[src/rtl/cpu15_pkg.sv]
// rtl/cpu15_pkg.sv - shared opcode constants and sequencer state encoding
package cpu15_pkg;

    typedef enum logic [2:0] {
        ST_IDLE   = 3'd0,
        ST_FETCH  = 3'd1,
        ST_DECODE = 3'd2,
        ST_MEM    = 3'd3,
        ST_EXEC   = 3'd4,
        ST_WB     = 3'd5,
        ST_HALT   = 3'd6,
        ST_FAULT  = 3'd7
    } state_t;

    localparam logic [3:0] OP_LD  = 4'hd;
    localparam logic [3:0] OP_ST  = 4'he;
    localparam logic [3:0] OP_HLT = 4'hf;

    function automatic logic is_mem_op(input logic [3:0] op);
        return (op == OP_LD) || (op == OP_ST);
    endfunction

endpackage

[src/rtl/cpu_seq_if.sv]
// rtl/cpu_seq_if.sv - sequencer control/handshake bundle
interface cpu_seq_if #(
    parameter int CNT_W = 16
);
    logic             RUN;
    logic             STEP;
    logic [3:0]       OP_CODE;
    logic             ROM_REQ;
    logic             ROM_ACK;
    logic             RAM_REQ;
    logic             RAM_ACK;
    logic             EN_FT;
    logic             EN_DC;
    logic             EN_EX;
    logic             EN_WB;
    logic             BUSY;
    logic             HALTED;
    logic             FAULT;
    logic [CNT_W-1:0] INSN_CNT;

    // master is the sequencer, which issues ROM/RAM requests
    modport master (
        input  RUN, STEP, OP_CODE, ROM_ACK, RAM_ACK,
        output ROM_REQ, RAM_REQ, EN_FT, EN_DC, EN_EX, EN_WB,
        output BUSY, HALTED, FAULT, INSN_CNT
    );

    modport slave (
        output RUN, STEP, OP_CODE, ROM_ACK, RAM_ACK,
        input  ROM_REQ, RAM_REQ, EN_FT, EN_DC, EN_EX, EN_WB,
        input  BUSY, HALTED, FAULT, INSN_CNT
    );
endinterface

[src/rtl/wait_timer.sv]
// rtl/wait_timer.sv - counts un-acknowledged request cycles, flags timeout
module wait_timer #(
    parameter int ACK_TO = 15
) (
    input  logic clk,
    input  logic rst,
    input  logic clear,
    input  logic count_en,
    output logic expired
);
    // expired fires in the ACK_TO-th consecutive waiting cycle
    localparam logic [7:0] LIMIT = 8'(ACK_TO - 1);

    logic [7:0] cnt;

    always_ff @(posedge clk) begin
        if (rst || clear) begin
            cnt <= 8'd0;
        end else if (count_en && (cnt != 8'hff)) begin
            cnt <= cnt + 8'd1;
        end
    end

    assign expired = count_en && (cnt == LIMIT);

endmodule

[src/rtl/cpu_seq.sv]
// rtl/cpu_seq.sv - fetch/decode/mem/exec/write-back instruction sequencer
module cpu_seq
    import cpu15_pkg::*;
#(
    parameter int ACK_TO = 15,
    parameter int CNT_W  = 16
) (
    input  logic      CLK,
    input  logic      RESET,
    cpu_seq_if.master bus
);
    state_t           state;
    state_t           state_nx;
    logic             rom_req;
    logic             ram_req;
    logic             en_ft;
    logic             en_dc;
    logic             en_ex;
    logic             en_wb;
    logic             halted;
    logic             fault;
    logic             busy;
    logic             expired;
    logic             waiting;
    logic [CNT_W-1:0] insn_cnt;

    // the timer sits at zero outside FETCH/MEM, so each entry starts a fresh wait
    assign waiting = (state == ST_FETCH) || (state == ST_MEM);

    wait_timer #(.ACK_TO(ACK_TO)) u_wait_timer (
        .clk      (CLK),
        .rst      (RESET),
        .clear    (!waiting),
        .count_en ((state == ST_FETCH && !bus.ROM_ACK) || (state == ST_MEM && !bus.RAM_ACK)),
        .expired  (expired)
    );

    always_ff @(posedge CLK) begin
        if (RESET) begin
            state <= ST_IDLE;
        end else begin
            state <= state_nx;
        end
    end

    always_comb begin
        state_nx = state;
        rom_req  = 1'b0;
        ram_req  = 1'b0;
        en_ft    = 1'b0;
        en_dc    = 1'b0;
        en_ex    = 1'b0;
        en_wb    = 1'b0;
        halted   = 1'b0;
        fault    = 1'b0;
        case (state)
            ST_IDLE: begin
                if (bus.RUN || bus.STEP) state_nx = ST_FETCH;
            end
            ST_FETCH: begin
                rom_req = 1'b1;
                // ACK beats a coincident timeout
                if (bus.ROM_ACK) begin
                    en_ft    = 1'b1;
                    state_nx = ST_DECODE;
                end else if (expired) begin
                    state_nx = ST_FAULT;
                end
            end
            ST_DECODE: begin
                en_dc    = 1'b1;
                state_nx = is_mem_op(bus.OP_CODE) ? ST_MEM : ST_EXEC;
            end
            ST_MEM: begin
                ram_req = 1'b1;
                if (bus.RAM_ACK) begin
                    state_nx = ST_EXEC;
                end else if (expired) begin
                    state_nx = ST_FAULT;
                end
            end
            ST_EXEC: begin
                en_ex    = 1'b1;
                state_nx = (bus.OP_CODE == OP_HLT) ? ST_HALT : ST_WB;
            end
            ST_WB: begin
                en_wb    = 1'b1;
                state_nx = bus.RUN ? ST_FETCH : ST_IDLE;
            end
            ST_HALT:  halted = 1'b1;
            ST_FAULT: fault  = 1'b1;
            default:  state_nx = ST_IDLE;
        endcase
    end

    assign busy = !((state == ST_IDLE) || (state == ST_HALT) || (state == ST_FAULT));

    always_ff @(posedge CLK) begin
        if (RESET) begin
            insn_cnt <= '0;
        end else if (state == ST_WB) begin
            insn_cnt <= insn_cnt + 1'b1;
        end
    end

    assign bus.ROM_REQ  = rom_req;
    assign bus.RAM_REQ  = ram_req;
    assign bus.EN_FT    = en_ft;
    assign bus.EN_DC    = en_dc;
    assign bus.EN_EX    = en_ex;
    assign bus.EN_WB    = en_wb;
    assign bus.BUSY     = busy;
    assign bus.HALTED   = halted;
    assign bus.FAULT    = fault;
    assign bus.INSN_CNT = insn_cnt;

endmodule

[src/flat_wrapper.sv]
// flat-port wrapper written by rule: the top's interface ports become plain ports
module cpu_seq_flat import cpu15_pkg::*;
#(
    parameter int ACK_TO = 15,
    parameter int CNT_W  = 16
)
  (CLK, RESET, bus_RUN, bus_STEP, bus_OP_CODE, bus_ROM_ACK, bus_RAM_ACK, bus_ROM_REQ, bus_RAM_REQ, bus_EN_FT, bus_EN_DC, bus_EN_EX, bus_EN_WB, bus_BUSY, bus_HALTED, bus_FAULT, bus_INSN_CNT);
  cpu_seq_if #(.CNT_W(CNT_W)) bus_i ();
  input  logic CLK;
  input  logic RESET;
  input wire logic [$bits(bus_i.RUN)-1:0] bus_RUN;
  input wire logic [$bits(bus_i.STEP)-1:0] bus_STEP;
  input wire logic [$bits(bus_i.OP_CODE)-1:0] bus_OP_CODE;
  input wire logic [$bits(bus_i.ROM_ACK)-1:0] bus_ROM_ACK;
  input wire logic [$bits(bus_i.RAM_ACK)-1:0] bus_RAM_ACK;
  output wire logic [$bits(bus_i.ROM_REQ)-1:0] bus_ROM_REQ;
  output wire logic [$bits(bus_i.RAM_REQ)-1:0] bus_RAM_REQ;
  output wire logic [$bits(bus_i.EN_FT)-1:0] bus_EN_FT;
  output wire logic [$bits(bus_i.EN_DC)-1:0] bus_EN_DC;
  output wire logic [$bits(bus_i.EN_EX)-1:0] bus_EN_EX;
  output wire logic [$bits(bus_i.EN_WB)-1:0] bus_EN_WB;
  output wire logic [$bits(bus_i.BUSY)-1:0] bus_BUSY;
  output wire logic [$bits(bus_i.HALTED)-1:0] bus_HALTED;
  output wire logic [$bits(bus_i.FAULT)-1:0] bus_FAULT;
  output wire logic [$bits(bus_i.INSN_CNT)-1:0] bus_INSN_CNT;
  assign bus_i.RUN = bus_RUN;
  assign bus_i.STEP = bus_STEP;
  assign bus_i.OP_CODE = bus_OP_CODE;
  assign bus_i.ROM_ACK = bus_ROM_ACK;
  assign bus_i.RAM_ACK = bus_RAM_ACK;
  assign bus_ROM_REQ = bus_i.ROM_REQ;
  assign bus_RAM_REQ = bus_i.RAM_REQ;
  assign bus_EN_FT = bus_i.EN_FT;
  assign bus_EN_DC = bus_i.EN_DC;
  assign bus_EN_EX = bus_i.EN_EX;
  assign bus_EN_WB = bus_i.EN_WB;
  assign bus_BUSY = bus_i.BUSY;
  assign bus_HALTED = bus_i.HALTED;
  assign bus_FAULT = bus_i.FAULT;
  assign bus_INSN_CNT = bus_i.INSN_CNT;
  cpu_seq #(.ACK_TO(ACK_TO), .CNT_W(CNT_W)) u_core (.CLK(CLK), .RESET(RESET), .bus(bus_i));
endmodule
[config.mk]
export PLATFORM = ihp-sg13g2
export DESIGN_NAME = cpu_seq_flat
export DESIGN_NICKNAME = d
export VERILOG_FILES = /design/src/rtl/cpu15_pkg.sv /design/src/rtl/cpu_seq_if.sv /design/src/rtl/wait_timer.sv /design/src/rtl/cpu_seq.sv /design/src/flat_wrapper.sv
export SDC_FILE = /design/constraint.sdc
export NUM_CORES = 1
export LEC_CHECK = 0
export ABC_AREA = 1
export BUFFER_PORTS_ARGS = -buffer_cell sg13g2_buf_2
export CAP_MARGIN = 10
export CORE_MARGIN = 20
export CORE_UTILIZATION = 25
export DETAILED_ROUTE_END_ITERATION = 8
export PLACE_DENSITY = 0.49
export SKIP_CTS_REPAIR_TIMING = 1
export SLEW_MARGIN = 15
export SYNTH_ARGS = -nofsm -noshare
export SYNTH_HDL_FRONTEND = slang
export SYNTH_SLANG_ARGS = --single-unit
[constraint.sdc]
create_clock -name CLK -period 2.7 [get_ports CLK]
set_input_delay 0.54 -clock CLK [delete_from_list [all_inputs] [get_ports CLK]]
set_output_delay 0.54 -clock CLK [all_outputs]
set_load 0.005 [all_outputs]
## Yosys cells after proc, flatten, opt, wreduce, memory -nomap -nowiden

Cells that the tools add are included.

- Bits of input ports: 10
- Logic and storage cells: 53
- Output and inout bits: 25
- Register bits: 27

- Equal/unequal tests: 13
- Add/subtract/negate cells: 2
- Muxes and demuxes: 17
- Reduce and logical (&&, ||, !) cells: 18

Operators by type and width:

| kind | number |
|---|---|
| one-hot mux 3 bit (6 select lines) | 1 |
| adder 16 x 1 -> 16 bit (second input constant) | 1 |
| two-way mux 3 bit | 5 |
| equality test 3 bit (second input constant) | 4 |
| equality test 4 bit (second input constant) | 3 |
| two-way mux 1 bit | 10 |
| adder 8 x 1 -> 8 bit (second input constant) | 1 |
| equality test 8 x 4 -> 1 bit (second input constant) | 1 |
| inequality test 8 bit (second input constant) | 1 |
| logical OR 1 bit | 7 |
| equality test 3 x 2 -> 1 bit (second input constant) | 2 |
| nonzero test 6 bit | 1 |
| logical AND 1 bit | 4 |
| zero test 1 bit | 4 |
| equality test 3 x 1 -> 1 bit (second input constant) | 1 |
| zero test 3 bit | 1 |
| two-way mux 2 bit | 1 |
| inequality test 2 x 1 -> 1 bit (second input constant) | 1 |
| AND reduction 2 bit | 1 |

## Logic depth before layout (Yosys ltp)

Gate-level depths: netlist of run 1.

- Depth in word-level cells: 7
- Depth in mapped cells: 14

## Cells and area by module

A second synthesis of run 1 with hierarchy kept.

- Cell total of the unflattened synthesis: 201
- Area, all modules: 2772.3 µm²

By module, submodules not included:

| module | area each (µm²) | cells each | times used |
|---|---|---|---|
| cpu_seq | 1915.9 | 139 | 1 |
| wait_timer | 856.4 | 62 | 1 |

## Least setup slack after synthesis of run 1

No wires, ideal clock.

- Kind: reg2reg
- From: register u_core.state[1]
- To: register u_core.insn_cnt[13] (netlist: u_core.bus.INSN_CNT[13])
- Slack: 1.316 ns
- Setup time: 0.130 ns
- Required time: 2.570 ns
- Buffers on the path: 0
- Stages on the path, launching flop included: 11
- Period minus slack after synthesis: 1.384 ns
- Arrival: 1.254 ns
- Cells stage by stage: dfrbpq_1 > inv_4 > nand3_1 > nor2_2 > nand4_1 > nor3_2 > nand4_1 > nor2_1 > and2_1 > nor2_1 > nor3_1

- Cells in the longest elaborated chain, start to end: 1

RTL lines:

| element | line | RTL |
|---|---|---|
| from (decl) | cpu_seq.sv:12 | `state_t state;` |
| from (signal assigned) | cpu_seq.sv:42 | `state <= state_nx;` |
| equality test 3 bit | cpu_seq.sv:101 | `end else if (state == ST_WB) begin` |
| to (signal assigned) | cpu_seq.sv:102 | `insn_cnt <= insn_cnt + 1'b1;` |
| to (decl) | cpu_seq.sv:25 | `logic [CNT_W-1:0] insn_cnt;` |

Every way passes these cells.
A chain may end at the register's enable or synchronous reset.

## Final worst setup path of run 1

- From: register u_core.state[1]
- To: register u_core.insn_cnt[15] (netlist: u_core.bus.INSN_CNT[15])

Same word-level chain as after synthesis.

==> results.txt, run 1 <==
For the reported leakage power, the log shows 0.429 uW. The run gives 2.78 ns as the data required time at the worst endpoint. The tools report the gate count of the mapped netlist as 179. TritonCTS built the clock tree.

During I/O placement, the number of pins put on the boundary was 35. The count of input and output buffers works out to 34. The run gives 593 MHz as the maximum clock frequency. Counting instances, the worst hold path has a depth of 2. The die is 141 um wide.

For the final database, setup skew stands at 0.00637 ns. Once layout is complete, the utilization of the core stands at 31.6%. The worst setup path startpoint was u_core.state[1]. The min-delay analysis places its worst path in the category flip-flop to flip-flop. Largest fanout on the critical path: 5.

The startpoint identified for the worst hold timing path is u_core.bus.INSN_CNT[13]. Number of antenna violations at the first check in global routing: 0. The area used by multi-input combinational logic is 0.00107 mm2.

The logs give 0 for the total setup violations reported at the end of the flow and 69.7% for the sequential share of power. Setup repair after global routing left no endpoint under its margin. The routed design uses 2.16 mm of Metal3 wire.

Total length of routed Metal4 wires: 7 um. Headroom to the max-slew limit came out at 90.0%. The run gives 0.00256 mm2 as the area of the mapped netlist.

The pin count of the biggest net entering global routing was 9. The worst setup path is launched from a flip-flop. After detailed routing, the number of remaining DRC violations is 0. Most common cell after layout, fill and taps aside: sg13g2_nor2_1. The overall routing resource usage was 3.29%. The worst setup path is captured at a flip-flop. Uppermost metal layer occupied by signal nets: Metal4.

The count of cells in the finished layout, fillers not included, comes to 245. Clock tree synthesis inserted a total of 5 buffers. The net switching power came out at 147 uW. The reg-to-reg startpoint is u_core.state[1].

The logs give 0 for the total global routing overflow and 0.323 ns for the tightest hold margin. The number of hold-slack violations in the final timing report is 0, and the maximum root-to-sink buffer count is 2. The clock reaches the later pin of the worst-skew pair after 0.20 ns. During tapcell insertion the tool placed 0 well taps. Dividing the detail-routed wire length by the instance count gives 19.0 um. The run gives 1253 as the number of global-route vias before repair.

Wires add up to 4.66 mm. Net switching is 18.3% of the power. For this block, the initial DRC count from the detailed router was 38. Combinational logic is responsible for 10.3% of the overall power. The core area was 0.00991 mm2; the post-detailed-placement half-perimeter wirelength was 3.84 mm. Summing over every cut layer, the via total after detailed routing is 1209.

Measured along the y axis, the die boundary spans 141 um. The final weighted congestion of routability-driven global placement was 0.491; the worst IR drop on VDD was 0.00158 V. The first detailed-routing pass ran for 4 iterations. Across the run, the number of max-cap violations was 0.

After the last flow step, the layout net total stands at 256. The final clock period utilization by the worst path is 62.4%. The count of standard-cell rows came out at 26. The data arrival at the endpoint of the critical path is 1.76 ns, and the footprint of the flip-flops and latches is 0.00132 mm2.

In this run the power density over the cells is 255 mW/mm2. Clock-pin slew was measured on the worst setup and hold paths at 0.06 ns. Subtracting the final worst setup slack from the clock period gives 1.69 ns. The final antenna-violating net count is 0, and the number of storage elements in the synthesis netlist is 27.

For the clock sink total, the log shows 27. The cell sitting at the root of the clock tree is a sg13g2_buf_4. The run finished with clean final reports.

The die covers 0.0199 mm2. The design internal power came out at 652 uW. The placed instances occupy a cell area of 0.00306 mm2.

Once the floorplan was initialized, standard cells occupied 25.8% of the core. The number of warnings reported in the yosys synthesis log was 1. The worst reg-to-reg path cell count is 10. The post-route Metal2 wirelength came out at 2.50 mm. The clock network is responsible for 20.0% of the overall power.

At the pin with the least slew margin, the transition time is 0.250 ns. The kind of critical path is flip-flop to flip-flop. The share of layout cells above drive strength 1 was 18.8%; the routed via count divided by cell count was 4.93. The synthesized area per cell was 14.3 um2; the maximum level of the CTS H-tree was 2. Final count of pins violating max slew: 0.

For the sequential element share of the synthesized area, the log shows 51.7%. The top cell types in the final layout, fill and taps aside, are 37 x sg13g2_nor2_1, 34 x sg13g2_buf_2, 27 x sg13g2_dfrbpq_1, 27 x sg13g2_tiehi, 26 x sg13g2_inv_1. The run gives 689 as the count of fill cells added during filler insertion. For the antenna diode count, the log shows 0. The number of different library cells used by synthesis comes to 23. The first global-routing pass estimated 7.41 mm of wire. The finished cells cover 0.00313 mm2. Compared with the post-synthesis result, the final layout area differs by 22.5%. The number of cells in the design after placement was 239; the max-fanout violation count was 0. The final sum of negative setup slack was 0 ns.
==> routing by layer <==
layer | vias up | global-route usage [%]
Metal1 | 699 | -
Metal2 | 506 | 7.75
Metal3 | 4 | 5.65
Metal4 | 0 | 0
Metal5 | - | 0
==> registers in the layout, indices dropped and copies added, names as in the netlist <==
| register | flops |
|---|---|
| u_core.u_wait_timer.cnt | 8 |
| u_core.bus.INSN_CNT | 16 |
| u_core.state | 3 |
==> logic make-up after synthesis <==
family	share of synthesized area [%]
buf+inv	6.31
other cells	0.284
xor+xnor	0.567
compound gates	3.40
flops	51.7
simple gates	37.7
==> cell type report <==
type                            instances  share of cell area [%]
Clock buffer                            5                    2.32
Clock inverter                          1                   0.174
Inverter                               26                    4.69
Multi-Input combinational cell        123                    34.0
Sequential cell                        27                    42.2
Tie cell                               27                    6.25
Timing Repair Buffer                   36                    10.3
==> through the flow <==
step	setup slack, ns	power (uW)
6_report	1.01	799
2_1_floorplan	1.32	615
4_1_cts	0.988	812
5_1_grt	0.838	835
3_3_place_gp	1.03	650
3_5_place_dp	1.02	650
==> power by group through the flow <==
stage	combinational (uW)	sequential (uW)	clock, uW
floorplan	51.5	564	0
global placement	85.3	565	0
detailed placement	84.8	565	0
CTS	85.1	556	170
global route	95.4	556	184
finish	82.6	557	160
==> Yosys cell counts <==
cell type / instances / area share (%)
sg13g2_nand3_1: 5 / 1.8
sg13g2_nor3_2: 3 / 1.9
sg13g2_o21ai_1: 2 / 0.71
sg13g2_and2_1: 5 / 1.8
sg13g2_tiehi: 1 / 0.28
sg13g2_dfrbpq_1: 27 / 52
sg13g2_inv_4: 1 / 0.43
sg13g2_xnor2_1: 1 / 0.57
sg13g2_nor2_1: 37 / 10
sg13g2_nor2b_1: 6 / 2.1
sg13g2_buf_1: 2 / 0.57
sg13g2_nand2b_1: 3 / 1.1
sg13g2_nand2_2: 1 / 0.43
sg13g2_and3_1: 1 / 0.50
sg13g2_inv_1: 25 / 5.3
sg13g2_a221oi_1: 1 / 0.57
sg13g2_nor3_1: 25 / 8.9
sg13g2_nand2_1: 19 / 5.4
sg13g2_nor2_2: 1 / 0.43
sg13g2_a21oi_1: 6 / 2.1
sg13g2_nand4_1: 5 / 2.1
sg13g2_or2_2: 1 / 0.43
sg13g2_nor4_1: 1 / 0.43
==> final timing paths <==
check | end | slack [ns]
worst max-delay path | u_core.bus.INSN_CNT[15] | 1.01
worst min-delay path | u_core.bus.INSN_CNT[13] | 0.32
worst max register to register | u_core.bus.INSN_CNT[15] | 1.01
worst min register to register | u_core.bus.INSN_CNT[13] | 0.32
==> worst max-delay path, stage by stage, from the launching register on <==
cell	delay (ns)
sg13g2_dfrbpq_1	0.24
sg13g2_inv_4	0.05
sg13g2_nand3_1	0.13
sg13g2_nor2_2	0.12
sg13g2_nand4_1	0.21
sg13g2_nor3_2	0.18
sg13g2_nand4_1	0.23
sg13g2_nor3_2	0.18
sg13g2_nand2_1	0.10
sg13g2_nand2b_1	0.05
sg13g2_nor2b_1	0.08
(Power assumes the default switching activity.)
==> run 2, diff against run 1 <==
--- a/config.mk
+++ b/config.mk
@@ -11,7 +11,7 @@
 export CORE_MARGIN = 20
 export CORE_UTILIZATION = 25
 export DETAILED_ROUTE_END_ITERATION = 8
-export PLACE_DENSITY = 0.49
+export PLACE_DENSITY = 0.5
 export SKIP_CTS_REPAIR_TIMING = 1
 export SLEW_MARGIN = 15
 export SYNTH_ARGS = -nofsm -noshare
==> constraint.sdc (replaced) <==
create_clock -name CLK -period 1.4 [get_ports CLK]
set_input_delay 0.28 -clock CLK [delete_from_list [all_inputs] [get_ports CLK]]
set_output_delay 0.28 -clock CLK [all_outputs]
set_load 0.005 [all_outputs]
==> results.txt, run 2 (synthesized netlist as in run 1, its figures left out) <==
Before CTS, the worst setup slack after placement is 0.0179 ns. The max-fanout violation count is 0, and the remaining design rule violation count is 0. In this run the static leakage power is 0.418 uW.

The wire length of the first global-routing pass is 7.47 mm, and the flip-flop count of the largest register, all copies and words added is 16. The sequential cells in the finished layout cover a total of 0.00133 mm2. Setup repair after global routing could not meet its margin everywhere.

Dividing total power by cell area gives a power density of 475 mW/mm2. The post-layout worst setup margin was 0.0382 ns; the clock sink total was 27. The clock passes through at most 2 buffers. 35 I/O pins were placed. Summed over all layers, the routed wires come to 4.71 mm. Clock tree synthesis selected as its root buffer the cell sg13g2_buf_4.

Setup violations remaining at the end of the flow were counted as 0. The run gives 276 as the final-stage net count. The iteration-0 DRC count of the detailed router is 42. Max-cap violations in this run came to 0.

The final weighted congestion of routability-driven global placement is 0.487, and the via count is 1269. The final sum of negative setup slack is 0 ns. VDD sags by at most 0.00229 V. Entering global routing, the biggest net connects 9 pins. The total area inside the core boundary comes to 0.00991 mm2.

For the data arrival at the endpoint of the critical path, the log shows 1.44 ns. The count of input and output buffers is 34. On the worst path, the slowest cell contributes a delay of 0.20 ns. For the tightest hold margin, the log shows 0.233 ns. The transition time at the pin with the least slew margin is 0.281 ns. The critical path is of the flip-flop to flip-flop type. In the layout the commonest cells are 35 x sg13g2_buf_2, 32 x sg13g2_nor2_1, 27 x sg13g2_tiehi.

The path class of the tightest hold or removal check is primary input to flip-flop. The minimum period implied by the final worst setup slack is 1.36 ns. The buffer and inverter count on the worst path is 2.

The area growth from synthesis to layout is 29.2%. In this run the tightest slew margin relative to its limit is 88.8%. In the routed layout, each cell is associated on average with a via count of 4.79.

Once detail routing completed, the nets flagged for antenna violations numbered 0. For the effective utilization at floorplan, the log shows 25.8%. The die width was 141 um. After clock tree synthesis, the clock-pin slew on the worst setup and hold paths is 0.05 ns. The slowest stage cell on the critical path was sg13g2_dfrbpq_2.

For the final count of pins violating max slew, the log shows 0. Before antenna repair, the detailed router went through 3 iterations. For this run the aggregate overflow at the end of global routing stands at 0.

The signal on the critical path passes through inv_4, nand3_1, nor2_2, nand4_1, nor3_2, nand4_1, buf_2, nor3_2, nand2_1, nand2b_1, nor2b_1. From bottom edge to top edge, the die measures 141 um. The multi-input combinational cells in the finished layout cover a total of 0.00109 mm2.

The tools report the maximum level of the CTS H-tree as 2. 0 antenna diodes ended up in the layout. The tools report the reg-to-reg startpoint as u_core.state[1]. Derived from the worst setup path, the maximum achievable clock frequency is 734 MHz. At the later pin of the worst-skew pair, clock insertion delay measures 0.20 ns. Element type at the critical path start: a flip-flop. Dividing the final minimum period by the clock period gives 97.3%. Across the routed clock network, the largest skew measured is 0.00211 ns. For the worst setup path, the data required time is 1.48 ns. The tap cell count was 0. The flow ran to the end, and the final reports show no timing, DRC or antenna violations.

The total die area was 0.0199 mm2; the post-detailed-placement half-perimeter wirelength was 3.86 mm. Overall routing resource usage: 3.33%. The wire length per cell was 17.8 um. Cells with a size suffix above 1 make up 21.1% of the layout. The most common cell after layout, fill and taps aside was sg13g2_buf_2.

The layout has 682 filler cells. The largest fanout on the critical path was 4. The tools report the number of antenna violations at the first check in global routing as 0. TritonCTS built the clock tree. Count of standard-cell rows: 26. In this run the most critical hold path is launched from RESET. STA classifies the critical path endpoint as a flip-flop. The worst setup path startpoint was u_core.state[1]. Cell family with the largest share of critical-path delay: simple AND/OR/NAND/NOR gates.

The number of hold-slack violations in the final timing report is 0. In this run, CTS created clock tree buffers numbering 5. The tools report the number of global-route vias before repair as 1301.
run 2: cell count changes in the layout (fill, tap and decap cells not counted):
cell and change:
sg13g2_and2_1 -1, sg13g2_dfrbpq_1 -2, sg13g2_inv_2 +1, sg13g2_buf_2 +1, sg13g2_inv_1 -1, sg13g2_nor2_2 +5, sg13g2_nor2_1 -5, sg13g2_and2_2 +1
sg13g2_buf_1 +19, sg13g2_dfrbpq_2 +2
run 2: cell type report:
cell class	count	share of cell area, %
Sequential cell	27	40.1
Multi-Input combinational cell	123	32.9
Timing Repair Buffer	56	14.2
Tie cell	27	5.93
Inverter	26	4.50
Clock buffer	5	2.20
Clock inverter	1	0.165
run 2: routing by layer:
metal | wire (um) | track usage, % | vias to the layer above
Metal2 | 2370 | 7.56 | 524
Metal5 | 0 | 0 | -
Metal1 | - | - | 743
Metal3 | 2330 | 5.92 | 2
Metal4 | 9 | 0 | 0
run 2: stage by stage:
stage	cell area (um2)	utilization (%)	total power, uW	instances
2_1_floorplan	2750	-	1190	205
4_1_cts	3240	32.7	1570	259
5_1_grt	3310	33.4	1640	265
3_5_place_dp	3160	31.9	1270	253
6_report	3310	33.4	1570	265
3_3_place_gp	3160	31.9	1270	253
run 2: path summary, 6_finish.rpt:
path         cells past startpoint                         end  slack (ns)
max                             11     u_core.bus.INSN_CNT[15]        0.04
min                              2             u_core.state[1]        0.23
max reg2reg                     11     u_core.bus.INSN_CNT[15]        0.04
min reg2reg                      2  u_core.u_wait_timer.cnt[7]        0.32
run 2: power breakdown:
part / switching, uW / internal [uW]
clock: 167 / 135
sequential: 7.11 / 1060
combinational: 116 / 82.2
==> run 3, diff against run 2 <==
--- a/config.mk
+++ b/config.mk
@@ -5,7 +5,6 @@
 export SDC_FILE = /design/constraint.sdc
 export NUM_CORES = 1
 export LEC_CHECK = 0
-export ABC_AREA = 1
 export BUFFER_PORTS_ARGS = -buffer_cell sg13g2_buf_2
 export CAP_MARGIN = 10
 export CORE_MARGIN = 20
==> results.txt, run 3 <==
The routed via count divided by cell count came out at 5.38. Once placement finished, the instance area stood at 0.00341 mm2. The post-route netlist has 16.5% of its cells at a drive strength greater than 1. The tap cell count is 0, and the sequential element share of the synthesized area is 45.1%. For the worst setup path, the data required time is 1.12 ns.

The internal portion of the total power is 1260 uW. After clock tree synthesis, the clock-pin slew on the worst setup and hold paths is 0.05 ns. After synthesis, the most frequently instantiated cells are 27 x sg13g2_dfrbpq_1, 23 x sg13g2_nor2_1, 18 x sg13g2_o21ai_1. The floorplan has 27 rows.

Measured on the finished design, the core utilization comes to 31.7%. The clock buffer count from CTS was 5; the area used by multi-input combinational logic was 0.00144 mm2. The library cell used most frequently in the layout, excluding fill and tap cells, is sg13g2_buf_2.

In the layout the commonest cells are 35 x sg13g2_buf_2, 27 x sg13g2_dfrbpq_1, 27 x sg13g2_tiehi. The die height is 148 um, and the number of distinct library cells after synthesis is 31. TritonCTS built the clock tree.

Number of antenna violations at the first check in global routing: 0. Entering global routing, the biggest net connects 9 pins. The number of cells in the design after placement is 254, and the first-pass iteration count of the detailed router is 3.

Relative to the synthesized area, the layout overhead comes to 19.0%. The kind of critical path is flip-flop to output port. The run gives 89.6% as the tightest slew margin relative to the limit. The start point of the worst hold path was u_core.u_wait_timer.cnt[3]. In the synthesized netlist the dominant register cell turns out to be sg13g2_dfrbpq_1.

The final sum of negative setup slack is 0 ns, and the wire length per cell is 21.1 um. Setup repair after global routing left no endpoint under its margin. For the final count of pins violating max slew, the log shows 0. The logs give 1.00 ns for the data arrival at the endpoint of the critical path and 5.49 mm for the total wire length. The tools report the number of global-route vias before repair as 1469. Summed over all instances, the cell type with the most area after synthesis is sg13g2_dfrbpq_1. The flow ran to the end, and the final reports show no timing, DRC or antenna violations. The tree built by TritonCTS fans out to 27 sinks. The die width came out at 148 um. The tightest min-delay check is of the flip-flop to flip-flop type.

The total area inside the core boundary comes to 0.0110 mm2. Of the total power, the clock network draws 19.7%. The tools report the net switching power as 265 uW. The transition time at the pin with the least slew margin was 0.260 ns; the area of the mapped netlist was 0.00293 mm2. The reg-to-reg startpoint was u_core.state[0].

In this run the clock root is driven by a sg13g2_buf_4. In this run the power density over the cells is 436 mW/mm2. The run gives 766 as the count of fill cells added during filler insertion. By instance count, the leading cell after synthesis is sg13g2_dfrbpq_1. The run gives 0.0220 mm2 as the total die area. The max-fanout violation count is 0. In the finished design, the share of the clock period the worst path needs comes to 91.3%.

The critical path starts at u_core.state[1]. The routed design could run at a clock period as short as 1.28 ns. The final-stage net count came out at 271. Maximum root-to-sink buffer count: 2.

The worst setup path is launched from a flip-flop. The count of buffers added on input and output ports is 34. The first global-routing pass estimated 8.95 mm of wire. Synthesis produced a netlist whose cell count is 192. The combinational cell fraction of total power was 9.9%. The register with the most flip-flops in the layout has 16 of them. The number of antenna diodes in the final layout is 0. Synthesis inferred 27 register bits. The maximum level of the CTS H-tree is 2. For the tightest hold margin, the log shows 0.293 ns. The sequential share of power is 70.5%, and the reported leakage power is 0.474 uW. The iteration-0 DRC count of the detailed router was 101. For the final antenna-violating net count, the log shows 0. In this run the worst path has a maximum fanout of 8. The filler-free cell count of the finished design was 260; the number of warnings reported in the yosys synthesis log was 1. Fraction of power spent switching nets: 17.4%. The wire-length estimate of the detail-placed layout is 4.47 mm. The congestion estimate from routability-driven global placement came to 0.511.

The synthesized area per cell was 15.3 um2. Static timing analysis puts the maximum clock frequency at 783 MHz. By area the synthesized netlist is led by sg13g2_dfrbpq_1 45%, sg13g2_nor2_1 5.7%, sg13g2_o21ai_1 5.6%, sg13g2_a21oi_1 5.3%, sg13g2_or3_1 3.0%.

The initial utilization of the core area, before any placement, comes to 26.6%. The area share of the largest cell type after synthesis came out at 45.1%. For this run, design rule violations remaining after detail routing come to 0. The number of hold-slack violations in the final timing report was 0; the number of top-level pins was 35.

The tools report the total global routing overflow as 0. The tools report the max-cap check violation count as 0. Across the VDD grid, the largest voltage drop is 0.00227 V. For this run, the total global-route usage over all layers was measured as 3.62%.

At the later pin of the worst-skew pair, clock insertion delay measures 0.19 ns. The capturing element type of the critical path is an output port. The total setup violations reported at the end of the flow was 0; the footprint of the flip-flops and latches was 0.00132 mm2. The finished cells cover 0.00349 mm2. Via count: 1398. Between clock sinks in the finished design, the worst skew comes to 0.00222 ns.
-- run 3: power groups by stage --
stage	clock network (uW)	logic (uW)	registers, uW
2_1_floorplan	0	107	1080
3_3_place_gp	0	152	1090
3_5_place_dp	0	151	1090
4_1_cts	322	151	1070
5_1_grt	349	172	1070
6_report	300	150	1070
-- run 3: cell families after synthesis --
| group | Yosys count | share of synthesized area [%] |
|---|---|---|
| AO/OA/AOI/OAI | 38 | 12.2 |
| XOR/XNOR | 8 | 3.96 |
| buffers and inverters | 20 | 5.44 |
| flip-flops | 27 | 45.1 |
| multiplexers | 4 | 2.47 |
| other | 1 | 0.247 |
| AND/OR/NAND/NOR | 94 | 30.6 |
-- run 3: layer usage --
| metal | wire length [um] | global-route usage [%] | vias to the layer above |
|---|---|---|---|
| Metal1 | - | - | 791 |
| Metal2 | 3130 | 9.34 | 601 |
| Metal3 | 2350 | 5.61 | 6 |
| Metal4 | 11 | 0 | 0 |
| Metal5 | 0 | 0 | - |
-- run 3: layout make-up --
cell class	count	area share [%]
multi-input combinational	144	41.4
clock inverter	1	0.156
inverter	10	1.56
tie	27	5.61
timing repair buffer	46	11.4
clock buffer	5	2.08
sequential	27	37.9
-- run 3: worst max-delay path: stages (launching register included) --
cell and delay, ns:
sg13g2_dfrbpq_1 0.23, sg13g2_buf_1 0.15, sg13g2_buf_2 0.14, sg13g2_nand2b_1 0.08, sg13g2_nor2_1 0.09, sg13g2_buf_2 0.10
-- run 3: path summary, 6_finish.rpt --
path | endpoint | slack, ns | cells after the start
worst max-delay path | bus_EN_DC | 0.12 | 5
worst min register to register | u_core.u_wait_timer.cnt[3] | 0.29 | 2
worst min-delay path | u_core.u_wait_timer.cnt[3] | 0.29 | 2
worst max register to register | u_core.bus.INSN_CNT[11] | 0.23 | 6
-- run 3: per-stage QoR --
stage | setup slack [ns] | total power [uW]
floorplan | 0.390 | 1190
global placement | 0.264 | 1240
detailed placement | 0.240 | 1240
CTS | 0.0553 | 1550
global route | 0.00362 | 1590
finish | 0.122 | 1520
